`src/rtl/turfio_gen_shift_sequencer_if.sv`:
```
// Command/response stream plus Wishbone classic master bundle
// for the TURFIO shift-register sequencer.
interface turfio_gen_shift_sequencer_if #(
    parameter int ADR_W = 12
);
    logic             cmd_valid_i;
    logic             cmd_ready_o;
    logic [1:0]       cmd_op_i;
    logic [ADR_W-1:0] cmd_adr_i;
    logic [31:0]      cmd_dat_i;
    logic             rsp_valid_o;
    logic             rsp_ready_i;
    logic [31:0]      rsp_dat_o;
    logic [1:0]       rsp_status_o;
    logic             wb_cyc_o;
    logic             wb_stb_o;
    logic             wb_we_o;
    logic [3:0]       wb_sel_o;
    logic [ADR_W-1:0] wb_adr_o;
    logic [31:0]      wb_dat_o;
    logic [31:0]      wb_dat_i;
    logic             wb_ack_i;
    logic             wb_err_i;

    modport master (
        input  cmd_valid_i, cmd_op_i, cmd_adr_i, cmd_dat_i,
        output cmd_ready_o,
        output rsp_valid_o, rsp_dat_o, rsp_status_o,
        input  rsp_ready_i,
        output wb_cyc_o, wb_stb_o, wb_we_o, wb_sel_o,
        output wb_adr_o, wb_dat_o,
        input  wb_dat_i, wb_ack_i, wb_err_i
    );

    modport slave (
        output cmd_valid_i, cmd_op_i, cmd_adr_i, cmd_dat_i,
        input  cmd_ready_o,
        input  rsp_valid_o, rsp_dat_o, rsp_status_o,
        output rsp_ready_i,
        input  wb_cyc_o, wb_stb_o, wb_we_o, wb_sel_o,
        input  wb_adr_o, wb_dat_o,
        output wb_dat_i, wb_ack_i, wb_err_i
    );
endinterface

```
`src/rtl/turfio_gen_shift_sequencer.sv`:
```
// Command-driven Wishbone master: WRITE/READ/POLL/DELAY commands,
// one single-beat access at a time, one response per command.
module turfio_gen_shift_sequencer #(
    parameter int ADR_W       = 12,
    parameter int POLL_GAP    = 16,
    parameter int MAX_POLLS   = 1024,
    parameter int ACK_TIMEOUT = 255
) (
    input  logic wb_clk_i,
    input  logic wb_rst_n_i,
    turfio_gen_shift_sequencer_if.master bus
);
    localparam int GW = $clog2(POLL_GAP + 1);
    localparam int PW = $clog2(MAX_POLLS + 1);
    localparam int WW = $clog2(ACK_TIMEOUT + 1);

    localparam logic [1:0] OP_WR   = 2'd0;
    localparam logic [1:0] OP_RD   = 2'd1;
    localparam logic [1:0] OP_POLL = 2'd2;
    localparam logic [1:0] OP_DLY  = 2'd3;

    localparam logic [1:0] ST_OK  = 2'd0;
    localparam logic [1:0] ST_ERR = 2'd1;
    localparam logic [1:0] ST_ATO = 2'd2;
    localparam logic [1:0] ST_PTO = 2'd3;

    typedef enum logic [2:0] {
        S_IDLE, S_BUS, S_GAP, S_DLY, S_RESP
    } state_e;

    state_e           state_q, state_d;
    logic [1:0]       op_q, op_d;
    logic [ADR_W-1:0] adr_q, adr_d;
    logic [31:0]      dat_q, dat_d;
    logic [15:0]      dly_q, dly_d;
    logic [GW-1:0]    gap_q, gap_d;
    logic [WW-1:0]    wd_q, wd_d;
    logic [PW-1:0]    pol_q, pol_d;
    logic [31:0]      rdat_q, rdat_d;
    logic [1:0]       st_q, st_d;
    logic [1:0]       sync_q;

    // Reset asserts at once but is released only after two clocks.
    always_ff @(posedge wb_clk_i or negedge wb_rst_n_i) begin
        if (!wb_rst_n_i) sync_q <= 2'b00;
        else             sync_q <= {sync_q[0], 1'b1};
    end

    always_ff @(posedge wb_clk_i or negedge wb_rst_n_i) begin
        if (!wb_rst_n_i) begin
            state_q <= S_IDLE;
            op_q    <= OP_WR;
            adr_q   <= '0;
            dat_q   <= '0;
            dly_q   <= '0;
            gap_q   <= '0;
            wd_q    <= '0;
            pol_q   <= '0;
            rdat_q  <= '0;
            st_q    <= ST_OK;
        end else begin
            state_q <= state_d;
            op_q    <= op_d;
            adr_q   <= adr_d;
            dat_q   <= dat_d;
            dly_q   <= dly_d;
            gap_q   <= gap_d;
            wd_q    <= wd_d;
            pol_q   <= pol_d;
            rdat_q  <= rdat_d;
            st_q    <= st_d;
        end
    end

    always_comb begin
        state_d = state_q;
        op_d    = op_q;
        adr_d   = adr_q;
        dat_d   = dat_q;
        dly_d   = dly_q;
        gap_d   = gap_q;
        wd_d    = wd_q;
        pol_d   = pol_q;
        rdat_d  = rdat_q;
        st_d    = st_q;
        unique case (state_q)
            S_IDLE: begin
                if (bus.cmd_valid_i && sync_q[1]) begin
                    op_d   = bus.cmd_op_i;
                    adr_d  = bus.cmd_adr_i;
                    dat_d  = bus.cmd_dat_i;
                    dly_d  = bus.cmd_dat_i[15:0];
                    pol_d  = '0;
                    wd_d   = '0;
                    rdat_d = '0;
                    st_d   = ST_OK;
                    if (bus.cmd_op_i != OP_DLY)
                        state_d = S_BUS;
                    else if (bus.cmd_dat_i[15:0] == 16'd0)
                        state_d = S_RESP;
                    else
                        state_d = S_DLY;
                end
            end
            S_BUS: begin
                if (bus.wb_err_i) begin
                    rdat_d  = '0;
                    st_d    = ST_ERR;
                    state_d = S_RESP;
                end else if (bus.wb_ack_i) begin
                    state_d = S_RESP;
                    if (op_q == OP_POLL) begin
                        rdat_d = bus.wb_dat_i;
                        pol_d  = pol_q + 1'b1;
                        if ((bus.wb_dat_i & dat_q) == 32'd0) begin
                            st_d = ST_OK;
                        end else if (pol_d == PW'(MAX_POLLS)) begin
                            st_d = ST_PTO;
                        end else begin
                            gap_d   = '0;
                            state_d = S_GAP;
                        end
                    end else begin
                        rdat_d = (op_q == OP_RD) ? bus.wb_dat_i : '0;
                    end
                end else if (wd_q == WW'(ACK_TIMEOUT - 1)) begin
                    rdat_d  = '0;
                    st_d    = ST_ATO;
                    state_d = S_RESP;
                end else begin
                    wd_d = wd_q + 1'b1;
                end
            end
            S_GAP: begin
                if (gap_q == GW'(POLL_GAP - 1)) begin
                    wd_d    = '0;
                    state_d = S_BUS;
                end else begin
                    gap_d = gap_q + 1'b1;
                end
            end
            S_DLY: begin
                if (dly_q <= 16'd1) state_d = S_RESP;
                else                dly_d = dly_q - 1'b1;
            end
            S_RESP: begin
                if (bus.rsp_ready_i) state_d = S_IDLE;
            end
            default: state_d = S_IDLE;
        endcase
    end

    assign bus.cmd_ready_o  = (state_q == S_IDLE) && sync_q[1];
    assign bus.rsp_valid_o  = (state_q == S_RESP);
    assign bus.rsp_dat_o    = rdat_q;
    assign bus.rsp_status_o = st_q;
    assign bus.wb_cyc_o     = (state_q == S_BUS);
    assign bus.wb_stb_o     = (state_q == S_BUS);
    assign bus.wb_we_o      = (state_q == S_BUS) && (op_q == OP_WR);
    assign bus.wb_sel_o     = (state_q == S_BUS) ? 4'hF : 4'h0;
    assign bus.wb_adr_o     = adr_q;
    assign bus.wb_dat_o     = dat_q;
endmodule
```
`src/flat_wrapper.sv`:
```
// flat-port wrapper written by rule: the top's interface ports become plain ports
module turfio_gen_shift_sequencer_flat 
#(
    parameter int ADR_W       = 12,
    parameter int POLL_GAP    = 16,
    parameter int MAX_POLLS   = 1024,
    parameter int ACK_TIMEOUT = 255
)
  (wb_clk_i, wb_rst_n_i, bus_cmd_valid_i, bus_cmd_op_i, bus_cmd_adr_i, bus_cmd_dat_i, bus_cmd_ready_o, bus_rsp_valid_o, bus_rsp_dat_o, bus_rsp_status_o, bus_rsp_ready_i, bus_wb_cyc_o, bus_wb_stb_o, bus_wb_we_o, bus_wb_sel_o, bus_wb_adr_o, bus_wb_dat_o, bus_wb_dat_i, bus_wb_ack_i, bus_wb_err_i);
  turfio_gen_shift_sequencer_if #(.ADR_W(ADR_W)) bus_i ();
  input  logic wb_clk_i;
  input  logic wb_rst_n_i;
  input wire logic [$bits(bus_i.cmd_valid_i)-1:0] bus_cmd_valid_i;
  input wire logic [$bits(bus_i.cmd_op_i)-1:0] bus_cmd_op_i;
  input wire logic [$bits(bus_i.cmd_adr_i)-1:0] bus_cmd_adr_i;
  input wire logic [$bits(bus_i.cmd_dat_i)-1:0] bus_cmd_dat_i;
  output wire logic [$bits(bus_i.cmd_ready_o)-1:0] bus_cmd_ready_o;
  output wire logic [$bits(bus_i.rsp_valid_o)-1:0] bus_rsp_valid_o;
  output wire logic [$bits(bus_i.rsp_dat_o)-1:0] bus_rsp_dat_o;
  output wire logic [$bits(bus_i.rsp_status_o)-1:0] bus_rsp_status_o;
  input wire logic [$bits(bus_i.rsp_ready_i)-1:0] bus_rsp_ready_i;
  output wire logic [$bits(bus_i.wb_cyc_o)-1:0] bus_wb_cyc_o;
  output wire logic [$bits(bus_i.wb_stb_o)-1:0] bus_wb_stb_o;
  output wire logic [$bits(bus_i.wb_we_o)-1:0] bus_wb_we_o;
  output wire logic [$bits(bus_i.wb_sel_o)-1:0] bus_wb_sel_o;
  output wire logic [$bits(bus_i.wb_adr_o)-1:0] bus_wb_adr_o;
  output wire logic [$bits(bus_i.wb_dat_o)-1:0] bus_wb_dat_o;
  input wire logic [$bits(bus_i.wb_dat_i)-1:0] bus_wb_dat_i;
  input wire logic [$bits(bus_i.wb_ack_i)-1:0] bus_wb_ack_i;
  input wire logic [$bits(bus_i.wb_err_i)-1:0] bus_wb_err_i;
  assign bus_i.cmd_valid_i = bus_cmd_valid_i;
  assign bus_i.cmd_op_i = bus_cmd_op_i;
  assign bus_i.cmd_adr_i = bus_cmd_adr_i;
  assign bus_i.cmd_dat_i = bus_cmd_dat_i;
  assign bus_cmd_ready_o = bus_i.cmd_ready_o;
  assign bus_rsp_valid_o = bus_i.rsp_valid_o;
  assign bus_rsp_dat_o = bus_i.rsp_dat_o;
  assign bus_rsp_status_o = bus_i.rsp_status_o;
  assign bus_i.rsp_ready_i = bus_rsp_ready_i;
  assign bus_wb_cyc_o = bus_i.wb_cyc_o;
  assign bus_wb_stb_o = bus_i.wb_stb_o;
  assign bus_wb_we_o = bus_i.wb_we_o;
  assign bus_wb_sel_o = bus_i.wb_sel_o;
  assign bus_wb_adr_o = bus_i.wb_adr_o;
  assign bus_wb_dat_o = bus_i.wb_dat_o;
  assign bus_i.wb_dat_i = bus_wb_dat_i;
  assign bus_i.wb_ack_i = bus_wb_ack_i;
  assign bus_i.wb_err_i = bus_wb_err_i;
  turfio_gen_shift_sequencer #(.ADR_W(ADR_W), .POLL_GAP(POLL_GAP), .MAX_POLLS(MAX_POLLS), .ACK_TIMEOUT(ACK_TIMEOUT)) u_core (.wb_clk_i(wb_clk_i), .wb_rst_n_i(wb_rst_n_i), .bus(bus_i));
endmodule
```
`config.mk`:
```
export PLATFORM = ihp-sg13g2
export DESIGN_NAME = turfio_gen_shift_sequencer_flat
export DESIGN_NICKNAME = d
export VERILOG_FILES = /design/src/rtl/turfio_gen_shift_sequencer_if.sv /design/src/rtl/turfio_gen_shift_sequencer.sv /design/src/flat_wrapper.sv
export SDC_FILE = /design/constraint.sdc
export NUM_CORES = 1
export LEC_CHECK = 0
export ABC_AREA = 1
export BUFFER_PORTS_ARGS = -buffer_cell sg13g2_buf_2
export CORE_ASPECT_RATIO = 1.25
export CORE_MARGIN = 24
export CORE_UTILIZATION = 55
export CTS_BUF_LIST = sg13g2_buf_8
export DETAILED_ROUTE_END_ITERATION = 10
export PLACE_DENSITY = 0.82
export SLEW_MARGIN = 30
export SYNTH_ARGS = -nofsm -noshare
export SYNTH_HDL_FRONTEND = slang
export SYNTH_SLANG_ARGS = --single-unit
```
`constraint.sdc`:
```
create_clock -name wb_clk_i -period 1.8 [get_ports wb_clk_i]
set_clock_uncertainty 0.2 [all_clocks]
set_input_delay 0.09 -clock wb_clk_i [delete_from_list [all_inputs] [get_ports wb_clk_i]]
set_output_delay 0.09 -clock wb_clk_i [all_outputs]
set_load 0.05 [all_outputs]
```
# Yosys cells after proc, flatten, opt, wreduce, memory -nomap -nowiden
# Index checks and enable logic that the tools add are counted.
[totals] reg_bits=125 latch_bits=0 ram_bits=0 rom_bits=0 in_bits=84 output_inout_bits=87 wordCells=112 n_memories=0
[classes] add_sub_neg=4 multipliers=0 div=0 magnitude_cmp=1 eq_ne=26 shifts=0 muxes=50 bitwise=1 reduce_logical=19
[ops] operator="$mux W32" n=6
[ops] operator="$pmux W32 S2" n=1
[ops] operator="$mux W11" n=4
[ops] operator="$mux W8" n=5
[ops] operator="$mux W3" n=12
[ops] operator="$and A32 B32 Y32" n=1
[ops] operator="$logic_not A32 Y1" n=1
[ops] operator="$mux W16" n=2
[ops] operator="$pmux W16 S2" n=1
[ops] operator="$mux W5" n=6
[ops] operator="$pmux W8 S3" n=1
[ops] operator="$pmux W11 S2" n=1
[ops] operator="$le A16 B1 Y1 const B" n=1
[ops] operator="$logic_not A16 Y1" n=1
[ops] operator="$ne A2 B2 Y1 const B" n=8
[ops] operator="$sub A16 B1 Y16 const B" n=1
[ops] operator="$pmux W3 S5" n=1
[ops] operator="$reduce_and A5 Y1" n=3
[ops] operator="$mux W2" n=7
[ops] operator="$ne A2 B1 Y1 const B" n=6
[ops] operator="$add A11 B1 Y11 const B" n=1
[ops] operator="$eq A11 B11 Y1 const B" n=1
[ops] operator="$pmux W5 S2" n=1
[ops] operator="$add A8 B1 Y8 const B" n=1
[ops] operator="22 further kinds" n=28

# Longest topological paths before layout
# Gate-level depths: netlist (run 1).
[logic_depth] word_depth=8 mapped_depth=12 mapped_depth_nobuf=12

# Worst setup path after synthesis (run 1)
# OpenSTA, ideal clock, no wires.
[synth_path] path_kind="register -> register" start="register u_core.dly_q[0]" end="register u_core.dly_q[1]" setup_ns=0.122 t_arrival_ns=1.146 required_ns=1.478 path_slack_ns=0.332 stages_incl_launch_ff=10 n_path_buf=1 period_less_slack_ns=1.468 path_cell_list="dfrbpq_1 -> nor2_2 -> nand2_2 -> nor3_2 -> nor2_2 -> nand2_2 -> nand2_2 -> nor2_2 -> buf_8 -> mux2_1"
[synth_via] elab_chain_cells=3 word_cells_on_any_way=6 cone_classes="add/sub: 1; order compare: 1; eq/ne: 1; mux: 2; reduce/logical: 1"
[synth_lines] element="start: declaration" line_no="turfio_gen_shift_sequencer.sv:35" rtl="logic [15:0] dly_q, dly_d;"
[synth_lines] element="start signal: assignment" line_no="turfio_gen_shift_sequencer.sv:66" rtl="dly_q <= dly_d;"
[synth_lines] element="$sub A16 B1 Y16 / $le A16 B1 Y1 (equally long branches)" line_no="turfio_gen_shift_sequencer.sv:144, turfio_gen_shift_sequencer.sv:143"
[synth_lines] element="$mux W16 / $ne A2 B2 Y1 (equally long branches)"
[synth_lines] element="$pmux W16 S2 / $reduce_and A3 Y1 (equally long branches)"
# Several ways; a longest one is shown, not always the timed one. The select of a mux whose other input is x is not followed.
# A chain may end at the register's enable or synchronous reset.

# Worst setup path after layout (run 1)
[layout_path] start="register u_core.state_q[2]" end="register u_core.dat_q[23] (netlist: u_core.bus.wb_dat_o[23])"
[layout_via] elab_chain_cells=2
[layout_lines] element="start: declaration" line_no="turfio_gen_shift_sequencer.sv:31" rtl="state_e state_q, state_d;"
[layout_lines] element="start signal: assignment" line_no="turfio_gen_shift_sequencer.sv:62" rtl="state_q <= state_d;"
[layout_lines] element="$logic_not A3 Y1" line_no="turfio_gen_shift_sequencer.sv:86" rtl="unique case (state_q)"
[layout_lines] element="$reduce_and A2 Y1 (no source line)"
[layout_lines] element="end signal: assignment" line_no="turfio_gen_shift_sequencer.sv:65" rtl="dat_q <= dat_d;"
[layout_lines] element="end: declaration" line_no="turfio_gen_shift_sequencer.sv:34" rtl="logic [31:0] dat_q, dat_d;"
# No other way between the ends.

==> impl_metrics.toml, run 1 <==
[status]
outcome = "finished, violations left"
violations = "max-fanout violations"

[routing]
antenna_left = 0
routed_wl_um = 30800
via_count = 6270
drcViolationCount = 0
vias_per_cell = 5.93
detail_route.first_pass.iterations = 4
wl_per_cell_um = 29.2
drtIter0Drc = 523

[place]
dp.cells = 921
dp_hpwl_um = 20500
io_buffer_count = 170
placed_area_um2 = 12900
gp_congestion = 0.607

[grt]
overflow = 0
grt_start_max_net_pins = 17
grt_usage = 0.113
grt_pass1_wl_um = 45100
antenna_found_initial = 0
grt_pass1_vias = 5978

[cts]
clkLatencyLatePin_ns = 0.30
clk_pin_slew_worst_paths_ns = 0.03
cts_resized = 0
root_buffer = "buf_8"
clockBufferDepth = 3
htree_levels = 5
post-cts-setup-buffers = 0
cts_buffers = 49
cts_tree = "built"
cts_sinks = 125

[floorplan]
io-pin-count = 171
die_area_um2 = 36300
core_area_um2 = 19700
die_h_um = 207
die_x_um = 175
placementRows = 41
start_util = 0.566
nWellTaps = 0

[layout]
layout_commonest_cell = "buf_2"
area_delta_synth_final_pct = 38.3
mostFrequentLayoutCells = "buf_2 (176), nand2_1 (160), dfrbpq_1 (125)"
instances_no_fill = 1057
fin_nets = 1140
drive_above_1_share = 0.231
final_area_um2 = 15400
num_antenna_cells = 0
nFillCells = 760

[hold_path]
hp-class = "register to register"

[synth]
synth_nets = 799
seq_area_frac_synth = 0.549
yosysWarnings = 1
syn_area_um2 = 11100
synthDistinctLibCells = 30
ys_ff_latch = 125
postSynthCellCount = 715
synth_area_per_cell_um2 = 15.6
ys.flop_type = "dfrbpq_1"

[sta]
timing.final.crit_share = 0.928
max_freq_ghz = 0.599
fin_crit_ns = 1.67
drv_fanout = 1
fin_tns_setup_ns = 0
tightestPinTransition_ns = 0.281
timing.hold.ws_ns = 0.0868
slew_violations = 0
finalHoldViolations = 0
slew_headroom = 0.888
finalSetupViolations = 0
rsz0062_at_grt = "no"

[critical_path]
critPathSlowestCell = "buf_1"
path_common_cell = "nor2_1"
startpoint_type = "register"
max_stage_delay_ns = 0.25
cp-end-kind = "register"
crit_chain = "nor2_1 -> nand2_2 -> nor2_1 -> buf_2 -> buf_8 -> buf_1 -> mux2_1"
cp.required_ns = 1.78
critical_path_class = "register to register"
cp.arrival_ns = 1.65
crit_path_max_fanout = 8

[power]
leakage_uw = 0.409
p_per_area_nw_per_um2 = 831
peakVddDrop_mv = 20.4
power.total_uw = 12800

[flow_run]
max-cap-violations = 0
layout make-up:
cell class	instances	area [µm²]	share of cell area
sequential	125	6120	0.397
tie	1	7.26	0.000471
multi-input combinational	459	4130	0.268
clock buffer	49	1160	0.0749
clock inverter	3	16.3	0.00106
inverter	103	577	0.0374
timing repair buffer	317	3410	0.221
cell usage after synthesis (4+ instances only):
cell type / number / area share
nand2b_1: 10 / 0.0081
nand2_1: 160 / 0.10
nor2_2: 5 / 0.0049
buf_8: 4 / 0.0085
nor2b_1: 6 / 0.0049
inv_1: 100 / 0.049
a221oi_1: 6 / 0.0078
nand4_1: 7 / 0.0068
buf_2: 4 / 0.0033
nand2_2: 7 / 0.0068
dfrbpq_1: 125 / 0.55
o21ai_1: 62 / 0.050
nor2_1: 70 / 0.046
buf_1: 17 / 0.011
nand3_1: 25 / 0.020
a21oi_1: 46 / 0.037
nor3_1: 13 / 0.011
mux2_1: 31 / 0.050
metal layers:
metal | GRT usage | vias to the layer above | wire [µm]
Metal5 | 0 | - | 0
Metal2 | 0.321 | 2934 | 16900
Metal1 | - | 3087 | -
Metal3 | 0.149 | 249 | 11900
Metal4 | 0.00464 | 0 | 1970
path summary, 6_finish.rpt:
check                                    startpoint                       end  slack (ns)  depth (start not counted)
setup / recovery                  u_core.state_q[2]   u_core.bus.wb_dat_o[23]        0.13                          7
hold / removal             u_core.bus.rsp_dat_o[11]  u_core.bus.rsp_dat_o[11]        0.09                          2
setup reg to reg                  u_core.state_q[2]   u_core.bus.wb_dat_o[23]        0.13                          7
hold reg to reg            u_core.bus.rsp_dat_o[11]  u_core.bus.rsp_dat_o[11]        0.09                          2
max in group asynchronous                wb_rst_n_i    u_core.bus.wb_dat_o[2]        0.60                          5
min in group asynchronous                wb_rst_n_i   u_core.bus.rsp_dat_o[2]        0.27                          3
report_power, final:
part | switching [µW] | internal, µW
registers | 505 | 5190
logic | 2830 | 1310
clock network | 980 | 1990
total | 4320 | 8500
logic make-up (layout without fill, tap and decap cells):
kind of cell | after synthesis | after routing | share of synthesized area
flops | 125 | 125 | 0.549
compound gates | 118 | 118 | 0.0999
other cells | 1 | 1 | 0.000651
simple gates | 310 | 310 | 0.220
mux | 31 | 31 | 0.0504
buf+inv | 130 | 472 | 0.0799
timing repair:
item / in CTS / in global routing
setup endpoints to repair: 0 / 0
hold buffers: 84 / 0
hold endpoints to repair: 113 / 0
flip-flops by register name, summed over array words and instances (netlist names):
signal and flops:
u_core.bus.rsp_dat_o 32, u_core.bus.wb_dat_o 32, u_core.dly_q 16, u_core.bus.wb_adr_o 12, u_core.pol_q 11, u_core.wd_q 8
u_core.gap_q 5, u_core.state_q 3, u_core.bus.rsp_status_o 2, u_core.op_q 2, u_core.sync_q 2
critical path, delay by kind of cell (launching register included):
kind                   cells  cell delay (ns)
muxes                      1             0.24
DFF                        1             0.19
buffers and inverters      3             0.53
and+or+nand+nor            3             0.39
metrics by stage:
stage / utilization / worst slack [ns]
6_report: 0.782 / 0.130
4_1_cts: 0.782 / 0.182
5_1_grt: 0.782 / 0.0238
3_3_place_gp: 0.653 / 0.278
2_1_floorplan: - / 0.332
3_5_place_dp: 0.653 / 0.195
Note: power is estimated with default switching activity, not from simulation.
==> run 2: changes to the inputs <==
--- a/config.mk
+++ b/config.mk
@@ -5,14 +5,14 @@
 export SDC_FILE = /design/constraint.sdc
 export NUM_CORES = 1
 export LEC_CHECK = 0
-export ABC_AREA = 1
+export ABC_AREA = 0
 export BUFFER_PORTS_ARGS = -buffer_cell sg13g2_buf_2
 export CORE_ASPECT_RATIO = 1.25
-export CORE_MARGIN = 24
-export CORE_UTILIZATION = 55
+export CORE_MARGIN = 22
+export CORE_UTILIZATION = 54
 export CTS_BUF_LIST = sg13g2_buf_8
 export DETAILED_ROUTE_END_ITERATION = 10
-export PLACE_DENSITY = 0.82
+export PLACE_DENSITY = 0.81
 export SLEW_MARGIN = 30
 export SYNTH_ARGS = -nofsm -noshare
 export SYNTH_HDL_FRONTEND = slang
==> impl_metrics.toml, run 2 <==
[synth]
yosysTopAreaCell = "dfrbpq_1"
ys_ff_latch = 125
synth_most_common_cell = "dfrbpq_1"
synthTopCellsByCount = "dfrbpq_1 (125), o21ai_1 (56), a22oi_1 (54)"
postSynthCellCount = 566
ys.flop_type = "dfrbpq_1"
synth_area_leaders = "dfrbpq_1 (57%), mux2_1 (8.5%), a22oi_1 (5.5%)"
synthDistinctLibCells = 33
synth_area_per_cell_um2 = 18.9
seq_area_frac_synth = 0.573
yosysWarnings = 1
synth_nets = 650
syn_area_um2 = 10700
yosysTopAreaCellShare = 0.573

[critical_path]
path_delay_family = "simple AND/OR/NAND/NOR gates"
cp.arrival_ns = 1.70
max_stage_delay_ns = 0.24
r2r_slack_ns = 0.07
cp.required_ns = 1.77
critPathSlowestCell = "nor4_1"
cp-end-kind = "register"
startpoint_type = "register"
critical_path_class = "register to register"
critPathBufInv = 1
crit_chain = "nor4_1 -> and3_1 -> a21oi_1 -> nor2_2 -> buf_1 -> o21ai_1 -> o21ai_1"
crit_path_max_fanout = 8
path_common_cell = "o21ai_1"

[grt]
antenna_found_initial = 0
grt_start_max_net_pins = 17
grt_pass1_wl_um = 46000
grt_pass1_vias = 5928
overflow = 0
grt_usage = 0.124

[cts]
clkLatencyLatePin_ns = 0.30
htree_levels = 5
root_buffer = "buf_8"
cts_tree = "built"
cts_buffers = 49
clockBufferDepth = 3
cts_sinks = 125
clk_pin_slew_worst_paths_ns = 0.02

[sta]
finalSetupViolations = 0
max_freq_ghz = 0.578
timing.final.crit_share = 0.962
fin_tns_setup_ns = 0
finalHoldViolations = 0
rsz0062_at_grt = "no"
slew_headroom = 0.876
drv_fanout = 1
slew_violations = 0
fin_crit_ns = 1.73
tightestPinTransition_ns = 0.311

[place]
dp.cells = 755
io_buffer_count = 170
gp_congestion = 0.621
dp_hpwl_um = 21000

[floorplan]
placementRows = 41
die_area_um2 = 34200
die_h_um = 201
die_x_um = 170
io-pin-count = 171
start_util = 0.550
core_area_um2 = 19400
nWellTaps = 0

[power]
p_per_area_nw_per_um2 = 857
power.internal_uw = 8440
peakVddDrop_mv = 10.6
leakage_uw = 0.439
p_sw_frac = 0.334
seq_power_share = 0.452
clkPwrFrac = 0.236
switchingPower_uw = 4230
combPwrFrac = 0.312

[layout]
num_antenna_cells = 0
fin_nets = 974
area_delta_synth_final_pct = 38.4
drive_above_1_share = 0.257
mostFrequentLayoutCells = "buf_2 (171), dfrbpq_1 (125), dlygate4sd3_1 (83)"
instances_no_fill = 891
layout_commonest_cell = "buf_2"
nFillCells = 704

[routing]
routed_wl_um = 31700
vias_per_cell = 6.77
metal2_length_um = 16900
via_count = 6036
drcViolationCount = 0
wl_per_cell_um = 35.5
wl_metal4_um = 3670
drtIter0Drc = 609
detail_route.first_pass.iterations = 5
wl_metal3_um = 11100
antenna_left = 0

[status]
violations = "max-fanout violations"
outcome = "finished, violations left"

[flow_run]
max-cap-violations = 0

[hold_path]
hp-class = "input port to register"
run 2: cell types whose count changed after synthesis, moves of 19 or more:
cell     previous run  this run
inv_1             100        44
mux2_1             31        50
a21oi_1            46        25
nor2_1             70        36
nand2_1           160        25
a22oi_1             3        54
run 2: final cells by class:
| class | instances | area, µm² | area share |
|---|---|---|---|
| Clock buffer | 49 | 1160 | 0.0781 |
| Clock inverter | 3 | 16.3 | 0.00110 |
| Inverter | 44 | 240 | 0.0162 |
| Tie cell | 1 | 7.26 | 0.000491 |
| Sequential cell | 125 | 6120 | 0.414 |
| Timing Repair Buffer | 315 | 3360 | 0.227 |
| Multi-Input combinational cell | 354 | 3890 | 0.263 |
run 2: kinds of logic (layout without fill, tap and decap cells):
kind of cell | Yosys count | after routing | synth area share
DFF | 125 | 125 | 0.573
and+or+nand+nor | 149 | 149 | 0.129
AOI/OAI and AO/OA | 145 | 145 | 0.136
xor gates and xnor gates | 10 | 10 | 0.0136
other | 1 | 1 | 0.000679
muxes | 50 | 50 | 0.0849
buffers and inverters | 86 | 411 | 0.0627
run 2: metal layers:
metal,part of all wire,track usage
Metal2,0.53,0.340
Metal3,0.35,0.154
Metal4,0.12,0.0295
Metal5,0.00051,0
run 2: repair_timing:
item | 4_1_cts | 5_1_grt
gates resized for setup | 0 | 1
hold buffers | 83 | 0
endpoints found under the setup margin | 0 | 18
hold endpoints to repair | 103 | 0
setup buffers | 0 | 1
run 2: power by group through the flow:
stage	clock network [µW]	registers (µW)	logic [µW]
6_report	2990	5730	3960
2_1_floorplan	0	6610	1640
4_1_cts	2940	5670	3870
3_5_place_dp	0	5690	3720
3_3_place_gp	0	5650	3650
5_1_grt	3130	5800	4170
run 2: final timing paths:
path                             startpoint                       to  cells past startpoint
setup / recovery           u_core.dly_q[11]          u_core.dly_q[0]                      7
hold / removal              bus_cmd_valid_i          u_core.pol_q[3]                      6
setup reg to reg           u_core.dly_q[11]          u_core.dly_q[0]                      7
hold reg to reg             u_core.gap_q[4]          u_core.gap_q[4]                      1
max in group asynchronous        wb_rst_n_i  u_core.bus.wb_dat_o[30]                      4
min in group asynchronous        wb_rst_n_i          u_core.dly_q[9]                      2
run 2: worst register-to-register path, stage delays in order, from the launching register on:
cell and delay (ns):
dfrbpq_1 0.21, nor4_1 0.24, and3_1 0.21, a21oi_1 0.17, nor2_2 0.20, buf_1 0.21, o21ai_1 0.12, o21ai_1 0.05
run 2: per-stage QoR:
stage | hold slack (ns) | util | cell area, µm² | power, µW | setup WS [ns]
5_1_grt | 0.0951 | 0.762 | 14800 | 13100 | 0.0140
6_report | 0.0802 | 0.762 | 14800 | 12700 | 0.0687
3_3_place_gp | -0.0144 | 0.631 | 12200 | 9300 | 0.107
4_1_cts | 0.0541 | 0.761 | 14800 | 12500 | 0.00645
2_1_floorplan | -0.0164 | - | 10700 | 8250 | 0.293
3_5_place_dp | -0.0123 | 0.631 | 12200 | 9410 | 0.0443
==> run 3: changes to the inputs <==
--- a/config.mk
+++ b/config.mk
@@ -9,10 +9,10 @@
 export BUFFER_PORTS_ARGS = -buffer_cell sg13g2_buf_2
 export CORE_ASPECT_RATIO = 1.25
 export CORE_MARGIN = 22
-export CORE_UTILIZATION = 54
+export CORE_UTILIZATION = 40
 export CTS_BUF_LIST = sg13g2_buf_8
 export DETAILED_ROUTE_END_ITERATION = 10
-export PLACE_DENSITY = 0.81
+export PLACE_DENSITY = 0.62
 export SLEW_MARGIN = 30
 export SYNTH_ARGS = -nofsm -noshare
 export SYNTH_HDL_FRONTEND = slang
==> impl_metrics.toml, run 3 (synthesized netlist as in run 2, its figures left out) <==
[status]
outcome = "finished, violations left"
violations = "max-fanout violations"

[layout]
mostFrequentLayoutCells = "buf_2 (177), dfrbpq_1 (125), dlygate4sd3_1 (83)"
area_delta_synth_final_pct = 38.3
drive_above_1_share = 0.266
layout_commonest_cell = "buf_2"
nFillCells = 1364
num_antenna_cells = 0
instances_no_fill = 886
fin_nets = 969

[cts]
cts_sinks = 125
cts_tree = "built"
hold_buffers = 83
root_buffer = "buf_8"
cts_resized = 0
clockBufferDepth = 3
clk_pin_slew_worst_paths_ns = 0.02
htree_levels = 5
clkLatencyLatePin_ns = 0.30
post-cts-setup-buffers = 0
cts_buffers = 49

[routing]
wl_metal3_um = 10600
detail_route.first_pass.iterations = 5
vias_per_cell = 6.24
routed_wl_um = 27600
metal2_length_um = 15600
antenna_left = 0
drtIter0Drc = 289
drcViolationCount = 0
wl_metal4_um = 1400
wl_per_cell_um = 31.1
via_count = 5526

[critical_path]
cp-end-kind = "register"
r2r_slack_ns = 0.08
cp.required_ns = 1.78
crit_path_max_fanout = 8
startpoint_type = "register"
cp.arrival_ns = 1.70
critical_path_class = "register to register"

[floorplan]
start_util = 0.404
die_x_um = 190
core_area_um2 = 26500
die_area_um2 = 43100
die_h_um = 227
placementRows = 48
io-pin-count = 171
nWellTaps = 0

[sta]
timing.hold.ws_ns = 0.0911
fin_crit_ns = 1.72
rsz0062_at_grt = "no"
fin_tns_setup_ns = 0
max_freq_ghz = 0.580
finalHoldViolations = 0
slew_violations = 0
drv_fanout = 1
slew_headroom = 0.819
finalSetupViolations = 0
timing.final.crit_share = 0.957
tightestPinTransition_ns = 0.453

[place]
io_buffer_count = 170
dp.cells = 751
gp_congestion = 0.565
dp_hpwl_um = 21200

[hold_path]
hp-class = "register to register"

[grt]
overflow = 0
grt_pass1_vias = 5601
grt_pass1_wl_um = 41100
grt_start_max_net_pins = 17
grt_usage = 0.0856
antenna_found_initial = 0

[power]
peakVddDrop_mv = 6.99
p_per_area_nw_per_um2 = 841
leakage_uw = 0.858

[flow_run]
max-cap-violations = 0
-- run 3: cell types whose count changed in the layout (fill, tap and decap cells not counted) --
cell	previous run	this run
buf_1	60	47
buf_2	171	177
buf_4	1	3
nor2_1	35	36
nor2_2	1	0
-- run 3: final cells by class --
cell class              count  area, µm²  area share
clock buffers              49       1160      0.0782
clock inverters             3       16.3     0.00111
multi-input cells         354       3890       0.263
inverters                  44        240      0.0162
flip-flops and latches    125       6120       0.414
repair buffers            310       3350       0.226
tie cells                   1       7.26    0.000491
-- run 3: path summary, 6_finish.rpt --
kind / startpoint / end / cells after the start
worst min-delay path: u_core.gap_q[4] / u_core.gap_q[4] / 1
worst min register to register: u_core.gap_q[4] / u_core.gap_q[4] / 1
max in group asynchronous: wb_rst_n_i / u_core.bus.rsp_dat_o[19] / 4
min in group asynchronous: wb_rst_n_i / u_core.bus.rsp_dat_o[26] / 2
worst max-delay path: u_core.wd_q[5] / u_core.bus.rsp_dat_o[4] / 8
worst max register to register: u_core.wd_q[5] / u_core.bus.rsp_dat_o[4] / 8
-- run 3: worst max-delay path, cell delays in order (launching register included) --
cell and delay, ns:
dfrbpq_1 0.23, nand4_1 0.17, nor4_2 0.19, nor4_2 0.08, or4_1 0.27, buf_4 0.13
buf_1 0.14, a22oi_1 0.13, inv_1 0.06
-- run 3: power by group --
group,switching [µW],internal (µW)
sequential,532,5120
clock,916,1990
combinational,2530,1340
total,3980,8450
-- run 3: routing by layer --
metal,global-route usage,share of wire
Metal2,0.236,0.57
Metal3,0.117,0.38
Metal5,0,0
Metal4,0.00385,0.051
-- run 3: stage by stage --
step / cell area, µm² / utilization / total power, µW / setup slack, ns
4_1_cts: 14800 / 0.558 / 12500 / 0.0853
3_5_place_dp: 12200 / 0.463 / 9430 / 0.112
3_3_place_gp: 12200 / 0.463 / 9350 / 0.181
2_1_floorplan: 10700 / - / 8250 / 0.293
6_report: 14800 / 0.558 / 12400 / 0.0767
5_1_grt: 14800 / 0.558 / 12900 / 0.0124
